[src/rtl/alu10181_pkg.sv]
// Shared definitions for the divider that drives the 10181 ALU slice:
// FSM state encoding, 10181 function-select codes and the arithmetic mode bit.
package alu10181_pkg;

   typedef enum logic [1:0] {
      ST_IDLE = 2'd0,
      ST_STEP = 2'd1,
      ST_FIX  = 2'd2,
      ST_DONE = 2'd3
   } div_state_t;

   // 10181 function selects (mode M=0, arithmetic)
   localparam logic [3:0] F_A_MINUS_B = 4'b0110;  // A - B, needs CIN=1
   localparam logic [3:0] F_A_PLUS_B  = 4'b1001;  // A + B, CIN=0
   localparam logic [3:0] F_ZERO_SEL  = 4'b0000;  // pass A through unchanged

   localparam logic M_ARITH = 1'b0;

endpackage

[src/rtl/alu_div_seq_addsub.sv]
// Combinational WIDTH+1 add/subtract behaving like a chain of 10181 slices
// in arithmetic mode. Kept separate so a gate-level slice model can replace it.
module div_addsub_step
   import alu10181_pkg::*;
#(
   parameter int WIDTH = 36
) (
   input  logic [WIDTH:0] a,
   input  logic [WIDTH:0] b,
   input  logic [3:0]     alu_s,
   input  logic           alu_cin,
   output logic [WIDTH:0] y
);

   logic [WIDTH:0] cin_ext;

   assign cin_ext = {{WIDTH{1'b0}}, alu_cin};

   // Decode the function select into add, subtract or pass-through of A.
   always_comb begin
      // NOTE: y gets a value before the case so no path leaves it unassigned (no latch).
      y = a;
      case (alu_s)
         F_A_MINUS_B: y = a + ~b + cin_ext;
         F_A_PLUS_B:  y = a + b + cin_ext;
         default:     y = a;
      endcase
   end

endmodule

[src/rtl/alu_div_seq.sv]
// Iterative unsigned non-restoring divider. Each STEP cycle shifts {R,Q} left
// and either subtracts or adds the divisor depending on the sign of R; a final
// FIX cycle restores a negative remainder. The per-step 10181 select is exported.
module alu_div_seq
   import alu10181_pkg::*;
#(
   parameter int WIDTH = 36,
   parameter int CW    = $clog2(WIDTH + 1)
) (
   input  logic             clk,
   input  logic             rst_n,
   input  logic             start,
   input  logic [WIDTH-1:0] dividend,
   input  logic [WIDTH-1:0] divisor,
   output logic             busy,
   output logic             done,
   output logic             div_zero,
   output logic [WIDTH-1:0] quotient,
   output logic [WIDTH-1:0] remainder,
   output logic [3:0]       alu_s,
   output logic             alu_m,
   output logic             alu_cin
);

   div_state_t       state, state_next;
   logic [WIDTH:0]   r;        // partial remainder, two's complement
   logic [WIDTH-1:0] q;        // dividend shifting out / quotient shifting in
   logic [WIDTH-1:0] d;        // captured divisor
   logic [CW-1:0]    cnt;      // remaining STEP iterations

   logic [WIDTH:0]   r_sh;
   logic [WIDTH:0]   alu_a;
   logic [WIDTH:0]   alu_b;
   logic [WIDTH:0]   alu_y;

   assign alu_m = M_ARITH;

   // R shifted left with the next dividend bit entering at the bottom
   assign r_sh  = {r[WIDTH-1:0], q[WIDTH-1]};
   assign alu_a = (state == ST_STEP) ? r_sh : r;
   assign alu_b = {1'b0, d};

   div_addsub_step #(.WIDTH(WIDTH)) u_step (
      .a       (alu_a),
      .b       (alu_b),
      .alu_s   (alu_s),
      .alu_cin (alu_cin),
      .y       (alu_y)
   );

   // State register; reset abandons any operation in flight.
   always_ff @(posedge clk or negedge rst_n) begin
      if (!rst_n) begin
         state <= ST_IDLE;
      end else begin
         // NOTE: sequential state uses non-blocking assignment so all flops update together.
         state <= state_next;
      end
   end

   // Next-state decode plus the status and 10181 select outputs.
   always_comb begin
      state_next = state;
      busy       = 1'b0;
      done       = 1'b0;
      alu_s      = F_ZERO_SEL;
      alu_cin    = 1'b0;
      case (state)
         ST_IDLE: begin
            if (start) begin
               state_next = (divisor == '0) ? ST_DONE : ST_STEP;
            end
         end
         ST_STEP: begin
            busy = 1'b1;
            if (!r[WIDTH]) begin
               alu_s   = F_A_MINUS_B;
               alu_cin = 1'b1;
            end else begin
               alu_s   = F_A_PLUS_B;
               alu_cin = 1'b0;
            end
            if (cnt == CW'(1)) begin
               state_next = ST_FIX;
            end
         end
         ST_FIX: begin
            busy = 1'b1;
            if (r[WIDTH]) begin
               alu_s = F_A_PLUS_B;
            end
            state_next = ST_DONE;
         end
         ST_DONE: begin
            done       = 1'b1;
            state_next = ST_IDLE;
         end
         default: state_next = ST_IDLE;
      endcase
   end

   // Datapath: operand capture, shift/add-subtract iterations, result load.
   always_ff @(posedge clk or negedge rst_n) begin
      if (!rst_n) begin
         r         <= '0;
         q         <= '0;
         d         <= '0;
         cnt       <= '0;
         div_zero  <= 1'b0;
         quotient  <= '0;
         remainder <= '0;
      end else begin
         case (state)
            ST_IDLE: begin
               if (start) begin
                  if (divisor != '0) begin
                     r        <= '0;
                     q        <= dividend;
                     d        <= divisor;
                     cnt      <= CW'(WIDTH);
                     div_zero <= 1'b0;
                  end else begin
                     div_zero  <= 1'b1;
                     quotient  <= '1;
                     remainder <= dividend;
                  end
               end
            end
            ST_STEP: begin
               r   <= alu_y;
               q   <= {q[WIDTH-2:0], ~alu_y[WIDTH]};
               cnt <= cnt - CW'(1);
            end
            ST_FIX: begin
               r         <= alu_y;
               quotient  <= q;
               remainder <= alu_y[WIDTH-1:0];
            end
            default: ;
         endcase
      end
   end

endmodule

[config.mk]
export PLATFORM = asap7
export DESIGN_NAME = alu_div_seq
export DESIGN_NICKNAME = d
export VERILOG_FILES = /design/src/rtl/alu10181_pkg.sv /design/src/rtl/alu_div_seq_addsub.sv /design/src/rtl/alu_div_seq.sv
export SDC_FILE = /design/constraint.sdc
export NUM_CORES = 1
export LEC_CHECK = 0
export BUFFER_PORTS_ARGS = -buffer_cell BUFx2_ASAP7_75t_R
export CORE_UTILIZATION = 56
export CORNER = BC
export CTS_CLUSTER_SIZE = 10
export DETAILED_ROUTE_END_ITERATION = 16
export GPL_TIMING_DRIVEN = 0
export HOLD_SLACK_MARGIN = 15.0
export PLACE_DENSITY = 0.86
export SYNTH_ARGS = -nofsm -noshare
export SYNTH_HDL_FRONTEND = slang
export SYNTH_SLANG_ARGS = --single-unit
export TNS_END_PERCENT = 30
[constraint.sdc]
# times in ps, capacitances in fF
create_clock -name clk -period 420 [get_ports clk]
set_input_delay 42 -clock clk [delete_from_list [all_inputs] [get_ports clk]]
set_output_delay 42 -clock clk [all_outputs]
set_load 3 [all_outputs]
==> key figures, run 1 <==
Global routing
  – Largest net degree at the start of global routing: between 60 and 70
  – Gr usage total: between 10% and 20%
  – Vias in the first global route: between 20,000 and 25,000
  – Grt ovf: 0
  – First-pass GRT wire length: between 10,000 and 15,000 µm

Synthesis
  – Dominant cells by area after synthesis: DFFASRHQNx1 28%, AOI21x1 6.3%, AO21x1 6.2%, OA211x2 5.9%, NAND2x1 4.5%
  – Mapped Avg Cell Area: between 0.1 and 0.15 µm²
  – Synth Instances: 2,040
  – Top cell type by total area after synthesis: DFFASRHQNx1
  – Cell area after synthesis: 257 µm²
  – Synth Register Bits: between 150 and 200
  – Synth Warn #: 1
  – Post-synth top area share: roughly 28%
  – Distinct cells, synth: 53
  – Seq/Total Area, Yosys: about 28%

Finish
  – Commonest non-fill, non-tap cell in the layout: BUFx2
  – Layout Nets: about 2,600
  – Most frequent cells in the layout: 403 x BUFx2, 190 x DFFASRHQNx1, 190 x TIEHIx1
  – Share of cells above drive strength 1: between 40% and 50%
  – Non-filler cells, final: roughly 2,700
  – Diode count: 0
  – Area delta synth->final: 18.6%

Route
  – Wire length per cell: 2.91 µm
  – DRC viols: 0
  – Post-DRT Antenna Nets: 0
  – TritonRoute pass-1 iters: 4
  – Number of DRC markers in iteration 0: around 630
  – Via count: between 20,000 and 25,000
  – Drt total wl: between 7000 and 8000 µm
  – DR vias/cell: ~8.7

Timing
  – Clock Skews: about 8.4 ps
  – Fin crit share: 104%
  – Final Max Tran Viols: 0
  – RSZ-0062 raised after global routing: true
  – Post-route setup slack: -17.7 ps
  – Fin. Hold Viols: 0
  – Final setup fails: 13
  – Relative slew margins: ~56%
  – Tmin final: approximately 440 ps
  – Worst Max-Slew Pin Slew: around 140 ps
  – Max frequency: 2280 MHz

Worst setup path
  – CP Cell Sequence: BUFx6f, INVx5, BUFx6f, BUFx12f, AND3x4, NOR2x2, INVx3, BUFx6f, FAx1, INVx1, OR5x1, AND5x2, OR5x1, AND3x1, AO21x2, OA211x2, NAND2x2, XNOR2x2, OR3x1, AO32x1
  – Reg2reg start: state[0]
  – R2R cell count: 20
  – Crit path to: q[0]
  – Stages on worst setup path: 20
  – CP dominant cell by count: BUFx6f
  – Register-to-register setup slack: -18 ps
  – CP required: between 400 and 500 ps
  – Critical Path Source: state[0]
  – Buffers plus inverters on the worst setup path: 7
  – Slowest-stage cell, CP: DFFASRHQNx1
  – Crit path kind: reg -> reg
  – Worst path max stage delay: 43 ps
  – CP Data Arrival Time: a little under 500 ps
  – Worst R2R End: q[0]
  – CP Capture Type: register
  – Max FO, Critical Path: 4
  – Crit path max-delay family: simple AND/OR/NAND/NOR gates
  – Startpoint class of the critical path: register

Die
  – Core area: 456 µm²
  – Die H: between 20 and 25 µm
  – Die area: approximately 550 µm²
  – Ports: about 160
  – # rows: slightly below 80
  – Die width: roughly 23 µm
  – Starting density of the core: 56.4%

Clock network
  – Clock sink total: between 150 and 200
  – H-Tree Depth: 4
  – CTS tree: built
  – Clk Latency, worst-skew pair: around 66 ps
  – Reg clk slew, reported paths: ~14 ps
  – Total clock buffers created by CTS: 17
  – CTS max path bufs: 2
  – Root Driver: BUFx8

Placed design
  – DP Cell Count: roughly 2,500
  – RD Place Congestion: 0.680
  – Post-DP HPWL: 6280 µm
  – IO Port Bufs: 154

Status
  – Failing checks: negative setup slack
  – Status: finished, violations left

Hold path
  – Min-delay src: divisor[6]
  – HP Class: in -> reg

Job
  – Max-Cap Viols: 0
==> cells by family (layout without fill, tap and decap cells) <==
group,Yosys count,after routing,share of synthesized area [%]
AOI/OAI and AO/OA,718,718,32.7
other,2,191,0.0340
buffers and inverters,353,699,8.40
adders and majority gates,30,30,1.59
DFF,190,190,28.0
and+or+nand+nor,663,663,24.0
xor gates and xnor gates,84,84,5.27
==> metrics by stage <==
stage	setup TNS (ps)	setup slack [ps]	util [%]	hold WS, ps	cell area (µm²)
2_1_floorplan	0	1.83	-	25.1	266
3_3_place_gp	-1014	-62.2	61.7	40.0	281
3_5_place_dp	-1075	-63.5	61.9	40.2	282
4_1_cts	-41.6	-11.8	66.4	16.1	303
5_1_grt	-189	-22.3	66.9	15.0	305
6_report	-126	-17.7	66.9	14.2	305
==> area by class of cell <==
cell class / count / area [µm²]
clock buffer: 21 / 5.86
clock inverter: 11 / 2.48
sequential: 190 / 72.0
buffer: 164 / 14.2
inverter: 184 / 8.28
tie: 191 / 8.35
multi-input combinational: 1495 / 164
timing repair buffer: 319 / 24.9
tap: 158 / 4.61
fill: 2145 / 151
==> metal layers <==
layer,vias up,share of wire [%],routed length (µm),global-route usage [%]
M7,-,0,0,0
M6,0,0.15,12,0
M5,14,4.8,386,5.23
M4,370,19,1500,6.87
M3,2684,47,3740,33.4
M2,12400,29,2330,37.3
M1,8221,-,-,-
==> cell usage after synthesis (all sizes together) <==
cell,count
OA21,106
NAND2,132
MAJ,28
AND2,73
AO31,5
AND5,3
OAI21,22
XOR2,12
OR3,81
AO22,10
OA211,131
TIEHI,1
NOR2,73
AOI22,4
AO21,183
DFFASRHQN,190
OA221,1
AO211,20
INV,184
OR2,40
AO222,4
AOI221,5
AND3,104
OA31,5
OAI22,20
OA222,11
XNOR2,72
AOI211,11
NAND3,7
AO221,22
AO32,16
AND4,62
OA22,1
NOR3,9
BUF,169
OA33,3
OR5,15
OR4,64
AOI21,138
FA,2
TIELO,1
==> worst reg2reg max path, stage by stage, from the launching register on <==
cell and delay [ps]:
DFFASRHQNx1 43, BUFx6f 17, INVx5 11, BUFx6f 14, BUFx12f 13, AND3x4 18
NOR2x2 10, INVx3 8, BUFx6f 13, FAx1 18, INVx1 16, OR5x1 35
AND5x2 22, OR5x1 34, AND3x1 17, AO21x2 26, OA211x2 31, NAND2x2 15
XNOR2x2 28, OR3x1 19, AO32x1 21
==> worst min-delay path by stage <==
stage | to | cells past startpoint
4_1_cts | d[7] | 4
3_5_place_dp | div_zero | 1
6_report | d[6] | 4
3_3_place_gp | div_zero | 1
5_1_grt | d[8] | 4
2_1_floorplan | cnt[0] | 0
==> flip-flops by register name, indices dropped and copies added, names as in the netlist <==
register and count:
quotient 36, q 36, d 36, div_zero 1, r 37, state 2
cnt 6, remainder 36
==> what timing repair did <==
action	CTS	global route
pin swaps	21	24
hold endpoints to repair	131	9
setup endpoints to repair	30	29
gates resized for setup	39	13
setup buffers	29	11
hold buffers	114	9
Power of run 1 is left out: the tool's default activity adds up to more than one toggle a clock period on the data nets, which glitch-free logic cannot reach.
==> inputs of run 2 (changes only) <==
- CELL_PAD_IN_SITES_DETAIL_PLACEMENT: unset -> 2
- CELL_PAD_IN_SITES_GLOBAL_PLACEMENT: unset -> 2
- CORE_UTILIZATION: 56 -> 37
==> key figures, run 2 (synthesized netlist as in run 1, its figures left out) <==
Status
  – Status: finished, violations left
  – Failing checks: negative setup slack

Die
  – Die area: 805 µm²
  – Die H: 28.4 µm
  – Die width: between 20 and 30 µm
  – Core area: ~700 µm²
  – Starting density of the core: 37.3%
  – # rows: a little under 100
  – Ports: about 160

Finish
  – Share of cells above drive strength 1: between 40% and 50%
  – Layout Nets: about 2,700
  – Diode count: 0
  – Most frequent cells in the layout: 431 x BUFx2, 190 x DFFASRHQNx1, 190 x TIEHIx1
  – Area occupied by multi-input gates: around 160 µm²
  – Util after Layout: a little under half
  – FF+latch area: 72.0 µm²
  – Area delta synth->final: 21.6%
  – Commonest non-fill, non-tap cell in the layout: BUFx2
  – Most flops, register: r
  – Fillers: around 4,500
  – Max reg flops: 37

Route
  – M2 wire length: 3470 µm
  – Post-DRT Antenna Nets: 0
  – DR vias/cell: about 8.7
  – M4 WL post-DR: ~1500 µm
  – TritonRoute pass-1 iters: 4
  – Via count: between 20,000 and 25,000
  – Number of DRC markers in iteration 0: approximately 700
  – M3 WL post-DR: roughly 5600 µm
  – DRC viols: 0
  – Drt total wl: approximately 11,000 µm
  – Wire length per cell: around 3.8 µm

Timing
  – Fin crit share: 108%
  – Relative slew margins: between 50% and 60%
  – Final hold slack: just under 20 ps
  – Tmin final: approximately 450 ps
  – RSZ-0062 raised after global routing: true
  – Final setup fails: 36
  – Max frequency: ~2200 MHz
  – Clock Skews: slightly below 9 ps
  – Worst Max-Slew Pin Slew: about 160 ps
  – Post-route setup slack: -32.4 ps
  – Final Max Tran Viols: 0
  – Fin. Hold Viols: 0

Clock network
  – H-Tree Depth: 4
  – CTS max path bufs: 2
  – Total clock buffers created by CTS: 17
  – Clk Latency, worst-skew pair: 68 ps
  – Reg clk slew, reported paths: between 15 and 20 ps
  – Root Driver: BUFx8
  – CTS tree: built
  – Clock sink total: 190

Worst setup path
  – Slowest-stage cell, CP: DFFASRHQNx1
  – Crit path to: remainder[22]
  – CP Capture Type: register
  – CP Cell Sequence: BUFx6f, BUFx12f, OA21x2, NOR2x2, INVx2, FAx1, INVx1, OA211x2, OR3x1, AO31x2, OA211x2, OAI21x1, AOI211x1, OA21x2, XNOR2x1, AO32x1, OR3x1, OA21x2
  – R2R cell count: 18
  – Worst R2R End: remainder[22]
  – Reg2reg start: state[0]
  – CP Data Arrival Time: between 500 and 600 ps
  – Max FO, Critical Path: 4
  – Startpoint class of the critical path: register
  – Crit path kind: reg -> reg
  – CP required: about 480 ps
  – Critical Path Source: state[0]
  – Register-to-register setup slack: -32 ps
  – CP dominant cell by count: OA21x2
  – Worst path max stage delay: around 56 ps

Placed design
  – Dpl ws: -69.8 ps
  – Post-DP HPWL: just under 8000 µm
  – IO Port Bufs: 154
  – RD Place Congestion: slightly below 0.7

Global routing
  – Vias in the first global route: 22,500
  – First-pass GRT wire length: roughly 15,000 µm
  – Gr usage total: between 10% and 20%
  – Grt ovf: 0
  – Largest net degree at the start of global routing: 58

Hold path
  – Hold Path Depth: 5
  – HP Class: in -> reg

Job
  – Max-Cap Viols: 0
[run 2: cell count changes in the layout (fill, tap and decap cells not counted), sizes merged]
| cell | previous run | this run |
|---|---|---|
| CKINVDC | 6 | 7 |
| INV | 189 | 192 |
| BUF | 504 | 554 |
[run 2: cell type report]
cell class | count | share of cell area (%)
Multi-Input combinational cell | 1495 | 52.6
Clock buffer | 17 | 1.70
Tie cell | 191 | 2.67
Buffer | 166 | 4.67
Sequential cell | 190 | 23.0
Inverter | 184 | 2.62
Clock inverter | 15 | 1.14
Tap cell | 243 | 2.27
Timing Repair Buffer | 371 | 9.27
[run 2: routing by layer]
layer | GRT usage [%] | up-vias | part of all wire, %
M2 | 33.4 | 14200 | 32
M6 | 0 | 3 | 0.28
M4 | 5.63 | 283 | 13
M7 | 0 | - | 0.092
M1 | - | 8330 | -
M5 | 3.26 | 25 | 3.1
M3 | 34.4 | 2109 | 51
[run 2: timing repair]
| item | 4_1_cts | 5_1_grt |
|---|---|---|
| pin swaps | 23 | 23 |
| resized for setup | 56 | 29 |
| hold endpoints to repair | 134 | 0 |
| setup buffers | 39 | 18 |
| cloned | 0 | 1 |
| endpoints found under the setup margin | 37 | 50 |
| hold buffers | 156 | 0 |
[run 2: through the flow]
step / area (µm²) / std cells / TNS [ps]
2_1_floorplan: 266 / 2229 / 0
3_3_place_gp: 284 / 2626 / -1276
3_5_place_dp: 285 / 2629 / -1330
4_1_cts: 310 / 2853 / -138
5_1_grt: 313 / 2872 / -585
6_report: 313 / 2872 / -528
[run 2: critical path: cells and delay by family, from the launching register on]
kind                       cells  cell delay [ps]
AOI/OAI and AO/OA              9              217
buffers and inverters          4               62
DFF                            1               56
adders and majority gates      1               23
and+or+nand+nor                3               58
xor gates and xnor gates       1               18
[run 2: worst min-delay path by stage]
stage / slack (ps) / endpoint / start
2_1_floorplan: 25 / cnt[0] / rst_n
3_3_place_gp: 40 / div_zero / div_zero
3_5_place_dp: 42 / div_zero / div_zero
4_1_cts: 15 / remainder[23] / dividend[23]
5_1_grt: 18 / remainder[23] / dividend[23]
6_report: 19 / remainder[13] / dividend[13]
Power of run 2 is left out for the same reason.
